$ cat src/rtl/ifetch_unit_if.sv
// Instruction-memory request/response bundle between the fetch stage and imem.
interface ifetch_unit_if;
  logic        req;
  logic [31:0] addr;
  logic        ready;
  logic [31:0] rdata;

  modport master (output req, output addr, input ready, input rdata);
  modport slave  (input req, input addr, output ready, output rdata);
endinterface

$ cat src/rtl/ifetch_unit.sv
// MIPS instruction fetch stage: PC, imem handshake, skid buffer and IF/ID register.
// Define BRANCH_DELAY_SLOT_EN to deliver the word after a branch/jump instead of squashing it.
module ifetch_unit #(
  parameter logic [31:0] RESET_PC = 32'h0000_0000
) (
  input  logic          clk,
  input  logic          reset,
  input  logic          stall,
  input  logic          redirect_branch,
  input  logic [31:0]   branch_target,
  input  logic          redirect_jump,
  ifetch_unit_if.master imem,
  output logic [31:0]   if_instr,
  output logic [5:0]    if_op,
  output logic [31:0]   if_pc4,
  output logic          if_valid
);
  typedef enum logic [1:0] {
    ISSUE = 2'd0,
    WAIT  = 2'd1,
    HOLD  = 2'd2,
    DROP  = 2'd3
  } state_t;

  state_t      state_r;
  logic [31:0] pc_r, hold_addr_r, skid_r, pend_tgt_r, instr_r, pc4_r;
  logic        pend_r, valid_r;
  logic        redirect_s, accept_s, miss_s, squash_s, req_s;
  logic [31:0] target_s, pc_plus4_s, next_pc_s, word_s;

  // Redirect decode, request gating and the per-cycle capture decision.
  always_comb begin
    redirect_s = !stall && (redirect_jump || redirect_branch);
    if (redirect_jump) begin
      target_s = {pc4_r[31:28], instr_r[25:0], 2'b00};
    end else begin
      target_s = branch_target & 32'hFFFF_FFFC;
    end
    pc_plus4_s = pc_r + 32'd4;
    word_s     = (state_r == HOLD) ? skid_r : imem.rdata;
    // accept_s: a word lands in IF/ID this edge; miss_s: request stays outstanding with stall low
    case (state_r)
      ISSUE: begin
        req_s    = !stall;
        accept_s = !stall && imem.ready;
        miss_s   = !stall && !imem.ready;
      end
      WAIT: begin
        req_s    = 1'b1;
        accept_s = !stall && imem.ready;
        miss_s   = !stall && !imem.ready;
      end
      HOLD: begin
        req_s    = 1'b0;
        accept_s = !stall;
        miss_s   = 1'b0;
      end
      DROP: begin
        req_s    = 1'b1;
        accept_s = 1'b0;
        miss_s   = 1'b0;
      end
      default: begin
        req_s    = 1'b0;
        accept_s = 1'b0;
        miss_s   = 1'b0;
      end
    endcase
`ifdef BRANCH_DELAY_SLOT_EN
    squash_s = 1'b0;
    if (redirect_s) begin
      next_pc_s = target_s;
    end else if (pend_r) begin
      next_pc_s = pend_tgt_r;
    end else begin
      next_pc_s = pc_plus4_s;
    end
`else
    squash_s  = redirect_s;
    next_pc_s = pc_plus4_s;
`endif
  end

  assign imem.req  = req_s && !reset;
  assign imem.addr = (state_r == ISSUE) ? pc_r : hold_addr_r;
  assign if_instr  = instr_r;
  assign if_op     = instr_r[31:26];
  assign if_pc4    = pc4_r;
  assign if_valid  = valid_r;

  // Fetch FSM together with PC, pending redirect, skid buffer and IF/ID updates.
  always_ff @(posedge clk) begin
    if (reset) begin
      state_r     <= ISSUE;
      pc_r        <= RESET_PC;
      hold_addr_r <= RESET_PC;
      skid_r      <= 32'd0;
      pend_r      <= 1'b0;
      pend_tgt_r  <= 32'd0;
      instr_r     <= 32'd0;
      pc4_r       <= 32'd0;
      valid_r     <= 1'b0;
    end else begin
      if (accept_s) begin
        pend_r <= 1'b0;
        if (squash_s) begin
          valid_r <= 1'b0;
          pc_r    <= target_s;
        end else begin
          instr_r <= word_s;
          pc4_r   <= pc_plus4_s;
          valid_r <= 1'b1;
          pc_r    <= next_pc_s;
        end
      end else if (miss_s) begin
        valid_r <= 1'b0;
        if (redirect_s) begin
          pend_r     <= 1'b1;
          pend_tgt_r <= target_s;
`ifndef BRANCH_DELAY_SLOT_EN
          pc_r       <= target_s;
`endif
        end
      end else if (state_r == DROP && imem.ready && pend_r) begin
        pend_r <= 1'b0;
        pc_r   <= pend_tgt_r;
      end

      case (state_r)
        ISSUE: begin
          hold_addr_r <= pc_r;
          if (miss_s) state_r <= squash_s ? DROP : WAIT;
        end
        WAIT: begin
          if (imem.ready) begin
            if (stall) begin
              skid_r  <= imem.rdata;
              state_r <= HOLD;
            end else begin
              state_r <= ISSUE;
            end
          end else if (miss_s && squash_s) begin
            state_r <= DROP;
          end
        end
        HOLD: if (!stall) state_r <= ISSUE;
        DROP: if (imem.ready) state_r <= ISSUE;
        default: state_r <= ISSUE;
      endcase
    end
  end
endmodule

$ cat src/flat_wrapper.sv
// flat-port wrapper written by rule: the top's interface ports become plain ports
module ifetch_unit_flat 
#(
  parameter logic [31:0] RESET_PC = 32'h0000_0000
)
  (clk, reset, stall, redirect_branch, branch_target, redirect_jump, if_instr, if_op, if_pc4, if_valid, imem_req, imem_addr, imem_ready, imem_rdata);
  ifetch_unit_if imem_i ();
  input  logic clk;
  input  logic reset;
  input  logic stall;
  input  logic redirect_branch;
  input  logic [31:0] branch_target;
  input  logic redirect_jump;
  output logic [31:0] if_instr;
  output logic [5:0] if_op;
  output logic [31:0] if_pc4;
  output logic if_valid;
  output wire logic [$bits(imem_i.req)-1:0] imem_req;
  output wire logic [$bits(imem_i.addr)-1:0] imem_addr;
  input wire logic [$bits(imem_i.ready)-1:0] imem_ready;
  input wire logic [$bits(imem_i.rdata)-1:0] imem_rdata;
  assign imem_req = imem_i.req;
  assign imem_addr = imem_i.addr;
  assign imem_i.ready = imem_ready;
  assign imem_i.rdata = imem_rdata;
  ifetch_unit #(.RESET_PC(RESET_PC)) u_core (.clk(clk), .reset(reset), .stall(stall), .redirect_branch(redirect_branch), .branch_target(branch_target), .redirect_jump(redirect_jump), .imem(imem_i), .if_instr(if_instr), .if_op(if_op), .if_pc4(if_pc4), .if_valid(if_valid));
endmodule
$ cat config.mk
export PLATFORM = ihp-sg13g2
export DESIGN_NAME = ifetch_unit_flat
export DESIGN_NICKNAME = d
export VERILOG_FILES = /design/src/rtl/ifetch_unit_if.sv /design/src/rtl/ifetch_unit.sv /design/src/flat_wrapper.sv
export SDC_FILE = /design/constraint.sdc
export NUM_CORES = 1
export LEC_CHECK = 0
export ABC_AREA = 1
export BUFFER_PORTS_ARGS = -buffer_cell sg13g2_buf_4
export CAP_MARGIN = 0
export CORE_MARGIN = 17
export CORE_UTILIZATION = 25
export DETAILED_ROUTE_END_ITERATION = 10
export PLACE_DENSITY_LB_ADDON = 0.15
export SETUP_SLACK_MARGIN = 0.4
export SYNTH_ARGS = -nofsm -noshare
export SYNTH_HDL_FRONTEND = slang
export SYNTH_SLANG_ARGS = --single-unit
export TNS_END_PERCENT = 10
$ cat constraint.sdc
create_clock -name clk -period 2.2 [get_ports clk]
set_clock_uncertainty 0.2 [all_clocks]
set_input_delay 0.11 -clock clk [delete_from_list [all_inputs] [get_ports clk]]
set_output_delay 0.11 -clock clk [all_outputs]
set_load 0.01 [all_outputs]
Word-level counts from Yosys, hierarchy flattened
Index checks and enable logic that the tools add are counted.

$add $sub $neg: 1. Equal/unequal tests: 9. Mux-type cells: 25. Bitwise gates (word level): 2. Reduce and logical (&&, ||, !) cells: 25.

Operator list (number): $mux W32 (8); $add A32 B3 Y32 const B (1); $mux W2 (7); $pmux W2 S4 (1); $reduce_or A2 Y1 (4); $logic_and A1 B1 Y1 (7); $mux W1 (6); $ne A2 B2 Y1 const B (3); $ne A3 B2 Y1 const B (2); $pmux W1 S3 (2); $reduce_and A2 Y1 (3); $reduce_and A3 Y1 (2); $eq A2 B2 Y1 const B (2); $reduce_and A4 Y1 (1); $reduce_bool A2 Y1 (2); $logic_not A1 Y1 (3); $reduce_bool A3 Y1 (1); $eq A2 B1 Y1 const B (1); $logic_not A2 Y1 (1); $ne A2 B1 Y1 const B (1); $not A1 Y1 (2); $pmux W1 S2 (1); $logic_or A1 B1 Y1 (1).

Flip-flop bits (word level): 196. Bits of input ports: 70. Logic and storage cells: 71.

Longest topological paths before layout
Gate-level depths: netlist of the first run.

Depth after elaboration: 7. Mapped depth: 15. Gate-level depth less buffers: 15.

Least setup slack after synthesis of the first run
No wires, ideal clock.

Kind: flip-flop to flip-flop. Start point: register u_core.pc_r[2]. End point: register u_core.pc4_r[28], in the netlist u_core.if_pc4[28]. Library setup time: 0.126 ns. Data arrival time: 1.605 ns. Data required time: 1.874 ns. Setup slack: 0.269 ns. Stages on the path, launching flop included: 13. Period minus slack after synthesis: 1.931 ns. Cells stage by stage: dfrbpq_1 -> nand2_2 -> nor3_2 -> nand4_1 -> nor3_2 -> nand3_1 -> nor3_2 -> nand3_1 -> nor3_2 -> nand3_1 -> nand2_1 -> nand3_1 -> a21oi_1.

Longest elaborated chain between the ends: 1.

Ends and longest elaborated chain: start, declared (RTL line ifetch_unit.sv:26) `logic [31:0] pc_r, hold_addr_r, skid_r, pend_tgt_r, instr_r, pc4_r;`; start signal, assigned (RTL line ifetch_unit.sv:108) `pc_r <= target_s;`; start signal, assigned (RTL line ifetch_unit.sv:113) `pc_r <= next_pc_s;`; start signal, assigned (RTL line ifetch_unit.sv:121) `pc_r <= target_s;`; $add A32 B3 Y32 (RTL line ifetch_unit.sv:39) `pc_plus4_s = pc_r + 32'd4;`; end signal, assigned (RTL line ifetch_unit.sv:111) `pc4_r <= pc_plus4_s;`; end, declared (RTL line ifetch_unit.sv:26).

Every way passes these cells. A chain may end at the register's enable or synchronous reset.

Worst setup path in the final report of the first run
Start point: register u_core.pc_r[4]. End point: register u_core.pc4_r[27], in the netlist u_core.if_pc4[27].

Same word-level chain as after synthesis.

==> flow_summary_export.csv, run 1 <==
group,metric,value,unit
status,status,"complete, but fails checks",
status,failed_checks,"max-fanout violations",
route,antenna_left,0,
setup_path,reg2reg_to,"u_core.if_pc4[27]$_SDFFE_PP0P_",
place,hpwl,34600,µm
clocking,h-tree-depth,5,
clocking,clock-sinks,190,
grt,grt_pass1_wl,66500,µm
cells_and_area,utilization,36.3,%
floorplan,dieArea,0.0875,mm²
cells_and_area,layout-drive-gt1-share,17.1,%
logic_synthesis,ys.flop_type,"dfrbpq_1",
place,portBuffers,169,
timing,rsz0062_at_grt,"true",
floorplan,core_area,0.0671,mm²
floorplan,rows,68,
hold_path,hold_start,"branch_target[13]",
floorplan,ioPinCount,174,
setup_path,worstSetupPathType,"reg -> reg",
timing,max_freq,487,MHz
grt,antenna_found_initial,0,
clocking,cts_root_buf,"buf_8",
cells_and_area,final_common_cell,"tiehi",
timing,final_max_slew_viol_count,0,
timing,relSlewSlack,87.2,%
clocking,cts_buffer_depth,3,
power_and_ir_drop,p_per_area,393,mW/mm²
floorplan,start_util,25.5,%
setup_path,cp_max_fo,5,
route,dr.first_iter.drc_count,345,
logic_synthesis,synth_area,0.0171,mm²
power_and_ir_drop,p_leak,2800,nW
cells_and_area,area_growth,42.2,%
timing,tns,0,ns
hold_path,holdPathStages,4,
clocking,cts_tree,"done",
timing,setup_viol,0,
route,vias,8831,
place,pre_cts_slack,0.155,ns
route,viasPerCell,5.29,
setup_path,required,2.25,ns
logic_synthesis,yosys_warnings,1,
floorplan,nWellTaps,0,
setup_path,r2r-start,"u_core.pc_r[4]$_SDFFE_PP0P_",
setup_path,reg2reg_depth,14,
timing,timing_hold_violations_final,0,
logic_synthesis,synth.distinct_cells,29,
route,first_pass_iters,4,
setup_path,cp-end-kind,"register",
timing,tightest_slew,0.321,ns
route,post-route-drc-count,0,
setup_path,start_kind,"register",
timing,layout_setup_ws,0.147,ns
power_and_ir_drop,power,9.59,mW
floorplan,die_h,296,µm
cells_and_area,nets,1738,
grt,grt_use_total,6.64,%
route,wl,44000,µm
clocking,clk_latency,0.38,ns
hold_path,worstHoldPathType,"in -> reg",
logic_synthesis,synth-seq-area-share,54.3,%
timing,finalCritPeriodShare,93.3,%
grt,grt_max_degree,17,
run,drv_cap,0,
logic_synthesis,syn_area_per_cell,15.4,µm²
cells_and_area,final_cell_mix,"tiehi, dfrbpq_1, a21oi_1",
floorplan,die-width,296,µm
hold_path,hold_end,"u_core.pend_tgt_r[13]$_SDFFE_PP0P_",
place,gp_congestion,0.524,
timing,drv_fanout,1,
cells_and_area,n_antenna_cell,0,
route,wl_metal3,20300,µm
setup_path,r2r_setup_slack,0.15,ns
power_and_ir_drop,vdd_drop_max,4950,µV
logic_synthesis,synthCells,1116,
grt,grt_pass1_vias,9446,
route,metal2Wirelength,23200,µm
grt,overflow,0,
clocking,clk_pin_slew,0.03,ns
clocking,cts_buffers,49,
route,wire_per_inst,26.4,µm
route,dr_wl_metal4,514,µm
timing,fin_crit,2.05,ns
logic_synthesis,ys_seq_elements,190,
setup_path,arrival,2.10,ns
## cells by family after synthesis
logic type / count (synthesis) / synth area share [%]
compound gates: 360 / 20.3
xor+xnor: 3 / 0.254
buf+inv: 206 / 7.55
flops: 190 / 54.3
mux: 17 / 1.80
other cells: 2 / 0.0847
simple gates: 338 / 15.6
## Yosys cell counts, types with 2 or more instances
master	instances	area share, %
inv_1	119	3.8
a21o_1	5	0.37
xor2_1	2	0.17
mux2_1	17	1.8
dfrbpq_1	190	54
o21ai_1	132	7.0
a22oi_1	6	0.38
a21oi_1	182	9.6
nor2_1	166	7.0
nand2_2	2	0.13
buf_1	81	3.4
nor2b_1	3	0.16
nand3_1	26	1.4
a221oi_1	35	3.0
nand2_1	74	3.1
nand3b_1	2	0.15
buf_2	4	0.21
nand4_1	2	0.13
nor3_1	36	1.9
nand2b_1	20	1.1
nor3_2	4	0.38
## how the worst max path moves through the flow
stage / startpoint / endpoint / slack [ns] / depth (start not counted)
finish: u_core.pc_r[4]$_SDFFE_PP0P_ / u_core.if_pc4[27]$_SDFFE_PP0P_ / 0.15 / 14
global route: u_core.pc_r[3]$_SDFFE_PP0P_ / u_core.if_pc4[27]$_SDFFE_PP0P_ / -0.02 / 14
CTS: u_core.pc_r[3]$_SDFFE_PP0P_ / u_core.if_pc4[29]$_SDFFE_PP0P_ / 0.19 / 13
detailed placement: u_core.pc_r[4]$_SDFFE_PP0P_ / u_core.if_pc4[29]$_SDFFE_PP0P_ / 0.16 / 13
global placement: u_core.pc_r[4]$_SDFFE_PP0P_ / u_core.if_pc4[29]$_SDFFE_PP0P_ / 0.17 / 13
floorplan: u_core.pc_r[2]$_SDFFE_PP0P_ / u_core.if_pc4[28]$_SDFFE_PP0P_ / 0.27 / 12
## area by class of cell
| class | instances | area, µm² |
|---|---|---|
| Tie cell | 192 | 1390 |
| Clock inverter | 2 | 10.9 |
| Timing Repair Buffer | 397 | 4910 |
| Fill cell | 4394 | 42800 |
| Clock buffer | 49 | 1500 |
| Inverter | 120 | 666 |
| Multi-Input combinational cell | 718 | 6560 |
| Sequential cell | 190 | 9320 |
## what timing repair did
item | 4_1_cts | 5_1_grt
pin swaps | 0 | 23
endpoints found under the hold margin | 123 | 0
endpoints found under the setup margin | 106 | 139
resized for setup | 8 | 50
setup buffers | 6 | 14
hold buffers | 71 | 0
## metrics by stage
stage / cells / cell area [µm²] / hold WS, ns
6_report: 1668 / 24400 / 0.00529
5_1_grt: 1668 / 24400 / 0.00259
4_1_cts: 1654 / 24100 / 0.00118
3_3_place_gp: 1526 / 21400 / 0.0702
3_5_place_dp: 1526 / 21400 / 0.0720
2_1_floorplan: 1306 / 18500 / 0.0504
## layer usage
| metal | vias to the layer above | track usage, % | part of all wire [%] |
|---|---|---|---|
| Metal1 | 4806 | - | - |
| Metal2 | 3959 | 15.5 | 53 |
| Metal3 | 66 | 11.4 | 46 |
| Metal4 | 0 | 0.0778 | 1.2 |
| Metal5 | - | 0 | 0 |
## worst max-delay path, cell delays in order, from the launching register on
cell and delay (ns):
dfrbpq_2 0.19, inv_2 0.05, nor3_2 0.12, nand4_1 0.18
nor3_2 0.13, nand3_1 0.09, buf_4 0.11, nor3_2 0.12
nand3_1 0.15, nor3_2 0.19, buf_1 0.13, nand2_2 0.05
nand2b_1 0.04, nand3_1 0.10, a21oi_1 0.08
## power breakdown
group	internal [mW]	switching, mW
clock network	2.16	1.15
logic	0.544	0.639
registers	4.99	0.0995
## state kept, by name, indices dropped and copies added (netlist names)
signal / count
u_core.pend_tgt_r: 30
u_core.hold_addr_r: 32
u_core.state_r: 2
u_core.if_pc4: 30
u_core.pend_r: 1
u_core.skid_r: 32
u_core.if_instr: 32
u_core.if_valid: 1
u_core.pc_r: 30
Note: power is estimated with default switching activity, not from simulation.
==> run 2: changes to the inputs <==
--- a/config.mk
+++ b/config.mk
@@ -5,13 +5,13 @@
 export SDC_FILE = /design/constraint.sdc
 export NUM_CORES = 1
 export LEC_CHECK = 0
-export ABC_AREA = 1
 export BUFFER_PORTS_ARGS = -buffer_cell sg13g2_buf_4
 export CAP_MARGIN = 0
 export CORE_MARGIN = 17
-export CORE_UTILIZATION = 25
+export CORE_UTILIZATION = 50
 export DETAILED_ROUTE_END_ITERATION = 10
 export PLACE_DENSITY_LB_ADDON = 0.15
+export RECOVER_POWER = 50
 export SETUP_SLACK_MARGIN = 0.4
 export SYNTH_ARGS = -nofsm -noshare
 export SYNTH_HDL_FRONTEND = slang
==> run 2 against run 1 <==
The flow still finishes with violations (max-fanout violations); via count is 3.9% higher; clock power fell by 2%; combinational power decreased by 27%; global-route usage rose by 4.2 points; area after synthesis is 9.0% higher; die area shrank 41%; routed wire length fell by 3.9%; fmax increased by 9.0%; hold slack better by 0.085 ns; clock-buffer cell count unchanged; sequential power decreased by 3%; largest power group unchanged; highest routed layer unchanged.
==> flow_summary_export.csv, run 2 <==
group,metric,value,unit
setup_path,cpPeakStageDelay,0.37,ns
logic_synthesis,synth_area,0.0187,mm²
logic_synthesis,synth_area_leader_cell,"dfrbpq_1",
route,first_pass_iters,4,
grt,grt_use_total,10.9,%
timing,drv_fanout,1,
timing,timing_hold_violations_final,0,
grt,grtUsagemetal2,25.1,%
grt,grt_pass1_wl,65800,µm
grt,gr-usage-metal3,18.7,%
power_and_ir_drop,p_leak,886,nW
logic_synthesis,yosys-top-cells-count,"dfrbpq_1, nor2_1, a21oi_1, buf_1, nand2_1",
route,vias,9174,
setup_path,crit_path_frequent_cell,"buf_1",
place,gp_congestion,0.548,
logic_synthesis,synth_compound_area_share,12.1,%
status,failed_checks,"max-fanout violations",
power_and_ir_drop,power,9.05,mW
logic_synthesis,syn_area_per_cell,16.4,µm²
timing,rsz0062_at_grt,"true",
cells_and_area,layout-drive-gt1-share,9.67,%
logic_synthesis,ys_seq_elements,190,
setup_path,cp_max_fo,8,
place,pre_cts_slack,0.308,ns
cells_and_area,area_growth,32.4,%
timing,final_max_slew_viol_count,0,
route,wl,42300,µm
floorplan,rows,50,
setup_path,slowest_stage,"dlygate4sd3_1",
logic_synthesis,synthCells,1138,
place,hpwl,32200,µm
logic_synthesis,synth.mux.area_fraction,7.88,%
cells_and_area,utilization,67.8,%
floorplan,core_area,0.0365,mm²
logic_synthesis,yosys.area.top_type_share,49.8,%
logic_synthesis,synthTopCellsByArea,"dfrbpq_1, mux2_1, nor2_1",
power_and_ir_drop,p_per_area,366,mW/mm²
clocking,cts_buffer_depth,3,
hold_path,worstHoldPathType,"in -> reg",
setup_path,crit_chain,"dlygate4sd3_1 > dlygate4sd2_1 > buf_1 > nor2_1 > a221oi_1 > buf_2 > buf_1 > buf_1 > a21o_1 > o21ai_1 > nand3_1",
floorplan,die_h,227,µm
logic_synthesis,synth-xor-area-share,1.63,%
hold_path,holdPathStages,4,
setup_path,arrival,1.93,ns
clocking,clock-sinks,190,
cells_and_area,seqCellArea,0.00931,mm²
place,placed_cells,1500,
logic_synthesis,synth_most_common_cell,"dfrbpq_1",
place,post_dp_cell_area,0.0223,mm²
status,status,"complete, but fails checks",
grt,use_metal4,0.194,%
timing,setup_viol,0,
logic_synthesis,synth_comb_area_leader,"simple AND/OR/NAND/NOR gates",
power_and_ir_drop,vdd_drop_max,8480,µV
logic_synthesis,synth.distinct_cells,34,
route,dr.first_iter.drc_count,503,
cells_and_area,n_antenna_cell,0,
place,portBuffers,169,
grt,antenna_found_initial,0,
cells_and_area,nFillCells,1802,
cells_and_area,multi_input_area,0.00810,mm²
cells_and_area,nets,1693,
timing,tns,0,ns
logic_synthesis,yosys_warnings,1,
timing,fin_worst_hold_slack,0.0900,ns
logic_synthesis,ys.flop_type,"dfrbpq_1",
timing,tightest_slew,0.400,ns
floorplan,die-width,227,µm
clocking,cts_buffers,49,
timing,fin_crit,1.88,ns
clocking,clk_pin_slew,0.03,ns
logic_synthesis,synth_simple_gate_area_share,21.7,%
grt,grt_max_degree,17,
route,viasPerCell,5.65,
floorplan,ioPinCount,174,
setup_path,required,2.25,ns
timing,relSlewSlack,84.1,%
setup_path,worstSetupPathType,"in -> reg",
floorplan,start_util,51.2,%
clocking,cts_tree,"done",
setup_path,reg2reg_depth,7,
floorplan,nWellTaps,0,
floorplan,dieArea,0.0516,mm²
cells_and_area,final_cell_mix,"dfrbpq_1, tiehi, nor2_1",
grt,overflow,0,
clocking,cts_root_buf,"buf_8",
setup_path,cp-end-kind,"register",
logic_synthesis,synth-seq-area-share,49.8,%
run,drv_cap,0,
timing,finalCritPeriodShare,85.6,%
clocking,clk_latency,0.37,ns
route,wire_per_inst,26.1,µm
grt,grt_pass1_vias,9823,
timing,layout_setup_ws,0.317,ns
cells_and_area,final_cell_area,0.0247,mm²
timing,max_freq,531,MHz
grt,top_usage_layer,"Metal2",
clocking,h-tree-depth,5,
route,post-route-drc-count,0,
cells_and_area,finalNonFillerCells,1623,
route,antenna_left,0,
setup_path,start_kind,"input pin",
## run 2: cell types whose count changed after synthesis, sizes merged, moves of 12 or more
cell	previous run	this run
and2	1	38
xnor2	1	17
o21ai	132	53
a21oi	182	113
nor4	1	13
mux2	17	81
inv	120	11
nor3	40	73
a21o	5	28
nand4	2	15
nor2b	3	18
buf	86	127
nand2	76	104
## run 2: what timing repair did
| item | in CTS | in global routing |
|---|---|---|
| setup endpoints to repair | 80 | 111 |
| resized for setup | 1 | 4 |
| endpoints found under the hold margin | 126 | 0 |
| hold buffers | 67 | 0 |
| pin swaps | 0 | 3 |
| setup buffers | 0 | 5 |
## run 2: area by class of cell
| class | count | share of cell area, % |
|---|---|---|
| clock buffer | 49 | 6.08 |
| inverter | 11 | 0.242 |
| multi-input combinational | 808 | 32.8 |
| clock inverter | 2 | 0.0440 |
| timing repair buffer | 371 | 17.6 |
| tie | 192 | 5.64 |
| sequential | 190 | 37.6 |
## run 2: report_power, final
part           total (mW)  internal, mW  switching, mW
Sequential           4.95          4.86         0.0810
Clock                3.25          2.16           1.09
Combinational       0.856         0.424          0.432
## run 2: critical path, delay by kind of cell
| family | cells | cell delay (ns) |
|---|---|---|
| compound gates | 3 | 0.36 |
| buf+inv | 6 | 1.15 |
| simple gates | 2 | 0.31 |
## run 2: final timing paths
check                                               startpoint                             to  slack (ns)
worst max-delay path                                     stall   u_core.pc_r[29]$_SDFFE_PP0P_        0.32
worst min register to register   u_core.if_pc4[9]$_SDFFE_PP0P_  u_core.if_pc4[9]$_SDFFE_PP0P_        0.09
worst max register to register  u_core.state_r[1]$_SDFFE_PP0P_  u_core.if_pc4[8]$_SDFFE_PP0P_        0.35
worst min-delay path                             imem_rdata[4]  u_core.skid_r[4]$_SDFFE_PP0P_        0.09
## run 2: routing by layer
metal	wire [µm]	share of wire, %
Metal2	21100	50
Metal4	909	2.1
Metal5	0	0
Metal3	20300	48
## run 2: logic make-up (layout without fill, tap and decap cells)
| kind of cell | Yosys count | after routing |
|---|---|---|
| buffers and inverters | 138 | 433 |
| other | 2 | 192 |
| DFF | 190 | 190 |
| xor gates and xnor gates | 21 | 21 |
| muxes | 81 | 81 |
| and+or+nand+nor | 483 | 483 |
| AOI/OAI and AO/OA | 223 | 223 |
==> run 3: changes to the inputs <==
--- a/config.mk
+++ b/config.mk
@@ -13,6 +13,7 @@
 export PLACE_DENSITY_LB_ADDON = 0.15
 export RECOVER_POWER = 50
 export SETUP_SLACK_MARGIN = 0.4
+export SLEW_MARGIN = 20
 export SYNTH_ARGS = -nofsm -noshare
 export SYNTH_HDL_FRONTEND = slang
 export SYNTH_SLANG_ARGS = --single-unit
==> constraint.sdc (replaced) <==
create_clock -name clk -period 1.6 [get_ports clk]
set_clock_uncertainty 0.2 [all_clocks]
set_input_delay 0.08 -clock clk [delete_from_list [all_inputs] [get_ports clk]]
set_output_delay 0.08 -clock clk [all_outputs]
set_load 0.01 [all_outputs]
==> run 3 against run 2 <==
The flow still finishes with violations (max-fanout violations); largest cell class unchanged; clock-buffer cell count is the same; combinational power increased by 80%; sequential cell count unchanged; clock power up 38%; largest power group unchanged; non-clock buffer count grew 94; utilization increased by 7.9 points; critical endpoint is now u_core.pc_r[17]$_SDFFE_PP0P_; total power up 41%; sequential share of layout area decreased by 3.9 points; design area grew 12%; hold slack worse by 0.080 ns.
==> flow_summary_export.csv, run 3 (synthesis gave the netlist of run 2 again) <==
group,metric,value,unit
status,status,"complete, but fails checks",
status,failed_checks,"max-fanout violations",
hold_path,holdPathStages,6,
place,gp_congestion,0.533,
route,antenna_left,0,
timing,setup_viol,0,
cells_and_area,n_antenna_cell,0,
setup_path,cp-end-kind,"register",
route,wl,46000,µm
clocking,cts_root_buf,"buf_8",
setup_path,required,1.65,ns
timing,fin_worst_hold_slack,0.00976,ns
timing,relSlewSlack,85.3,%
clocking,cts_buffers,49,
timing,max_freq,633,MHz
place,portBuffers,169,
timing,final_max_slew_viol_count,0,
route,wl_metal3,20200,µm
grt,grt_pass1_wl,67800,µm
grt,antenna_found_initial,0,
setup_path,cp_max_fo,5,
route,viasPerCell,5.67,
cells_and_area,utilization,75.7,%
timing,rsz0062_at_grt,"true",
setup_path,cpPeakStageDelay,0.27,ns
cells_and_area,area_growth,47.9,%
timing,timing_hold_violations_final,0,
clocking,clk_pin_slew,0.03,ns
clocking,h-tree-depth,5,
grt,grt_max_degree,17,
floorplan,ioPinCount,174,
setup_path,start_kind,"register",
setup_path,worstSetupPathType,"reg -> reg",
power_and_ir_drop,p_per_area,463,mW/mm²
floorplan,dieArea,0.0516,mm²
timing,drv_fanout,1,
clocking,cts_buffer_depth,3,
setup_path,crit_cells,6,
setup_path,slowest_stage,"or4_2",
timing,finalCritPeriodShare,98.8,%
route,dr_wl_metal4,1390,µm
cells_and_area,layout-drive-gt1-share,21.0,%
floorplan,rows,50,
floorplan,core_area,0.0365,mm²
setup_path,arrival,1.63,ns
floorplan,die_h,227,µm
route,first_pass_iters,5,
floorplan,start_util,51.2,%
route,metal2Wirelength,24300,µm
route,post-route-drc-count,0,
power_and_ir_drop,p_leak,799,nW
setup_path,crit_buf_inv,1,
clocking,clock-sinks,190,
cells_and_area,nets,1787,
setup_path,crit_chain,"nand4_1 > buf_1 > or4_2 > a21o_1 > a221oi_1 > nor3_1",
timing,fin_crit,1.58,ns
floorplan,nWellTaps,0,
route,vias,9740,
floorplan,die-width,227,µm
clocking,clk_latency,0.37,ns
route,wire_per_inst,26.8,µm
route,dr.first_iter.drc_count,596,
place,hpwl,32400,µm
setup_path,reg2reg_depth,6,
clocking,cts_tree,"done",
grt,grt_use_total,11.2,%
power_and_ir_drop,vdd_drop_max,12200,µV
setup_path,crit_family,"simple AND/OR/NAND/NOR gates",
run,drv_cap,0,
cells_and_area,final_common_cell,"tiehi",
grt,overflow,0,
cells_and_area,final_cell_mix,"tiehi, dfrbpq_1, buf_1",
timing,tightest_slew,0.370,ns
hold_path,worstHoldPathType,"in -> reg",
grt,grt_pass1_vias,10092,
## run 3: cell types whose count changed in the layout (fill, tap and decap cells not counted), sizes merged
cell,delta
buf,+96
dlygate4sd2,-8
dlygate4sd3,+6
## run 3: per-stage QoR
stage / instance area (µm²) / setup slack, ns / total power, mW / setup TNS (ns) / cells
after floorplan: 20400 / 0.0390 / 7.55 / 0 / 1328
after global placement: 22800 / 0.0351 / 7.97 / 0 / 1543
after detailed placement: 22800 / 0.0107 / 7.99 / 0 / 1543
after CTS: 26000 / 0.0425 / 12.6 / 0 / 1696
after global routing: 27600 / -0.0497 / 13.2 / -0.312 / 1717
final: 27600 / 0.0194 / 12.8 / 0 / 1717
## run 3: layer usage
| metal | GRT usage, % | vias up | part of all wire [%] |
|---|---|---|---|
| Metal5 | 0 | - | 0.037 |
| Metal4 | 0.0506 | 2 | 3.0 |
| Metal3 | 18.6 | 244 | 44 |
| Metal2 | 27.1 | 4474 | 53 |
| Metal1 | - | 5020 | - |
## run 3: layout make-up
class | count | area, µm²
Timing Repair Buffer | 465 | 6680
Clock inverter | 2 | 10.9
Sequential cell | 190 | 9330
Clock buffer | 49 | 1500
Tie cell | 192 | 1390
Multi-Input combinational cell | 808 | 8640
Fill cell | 1518 | 8850
Inverter | 11 | 59.9
## run 3: final timing paths
path / slack [ns] / from / endpoint
max: 0.02 / u_core.pc_r[8]$_SDFFE_PP0P_ / u_core.pc_r[17]$_SDFFE_PP0P_
min: 0.01 / redirect_branch / u_core.pc_r[13]$_SDFFE_PP0P_
min reg2reg: 0.09 / u_core.skid_r[14]$_SDFFE_PP0P_ / u_core.skid_r[14]$_SDFFE_PP0P_
max reg2reg: 0.02 / u_core.pc_r[8]$_SDFFE_PP0P_ / u_core.pc_r[17]$_SDFFE_PP0P_
## run 3: worst min-delay path, stage by stage
cell and delay (ns):
buf_4 0.07, or3_1 0.09, a221oi_1 0.12, buf_8 0.10, a21oi_1 0.05, nor3_1 0.04
## run 3: timing repair
| item | 4_1_cts | 5_1_grt |
|---|---|---|
| setup buffers | 29 | 20 |
| gates resized for setup | 29 | 288 |
| pin swaps | 3 | 86 |
| setup endpoints to repair | 220 | 221 |
| hold buffers | 73 | 2 |
| endpoints found under the hold margin | 137 | 32 |
## run 3: where the power goes
part | internal [mW] | total [mW] | switching (mW)
sequential | 6.69 | 6.78 | 0.0899
combinational | 0.826 | 1.54 | 0.712
clock | 2.97 | 4.47 | 1.50
total | 10.5 | 12.8 | 2.31
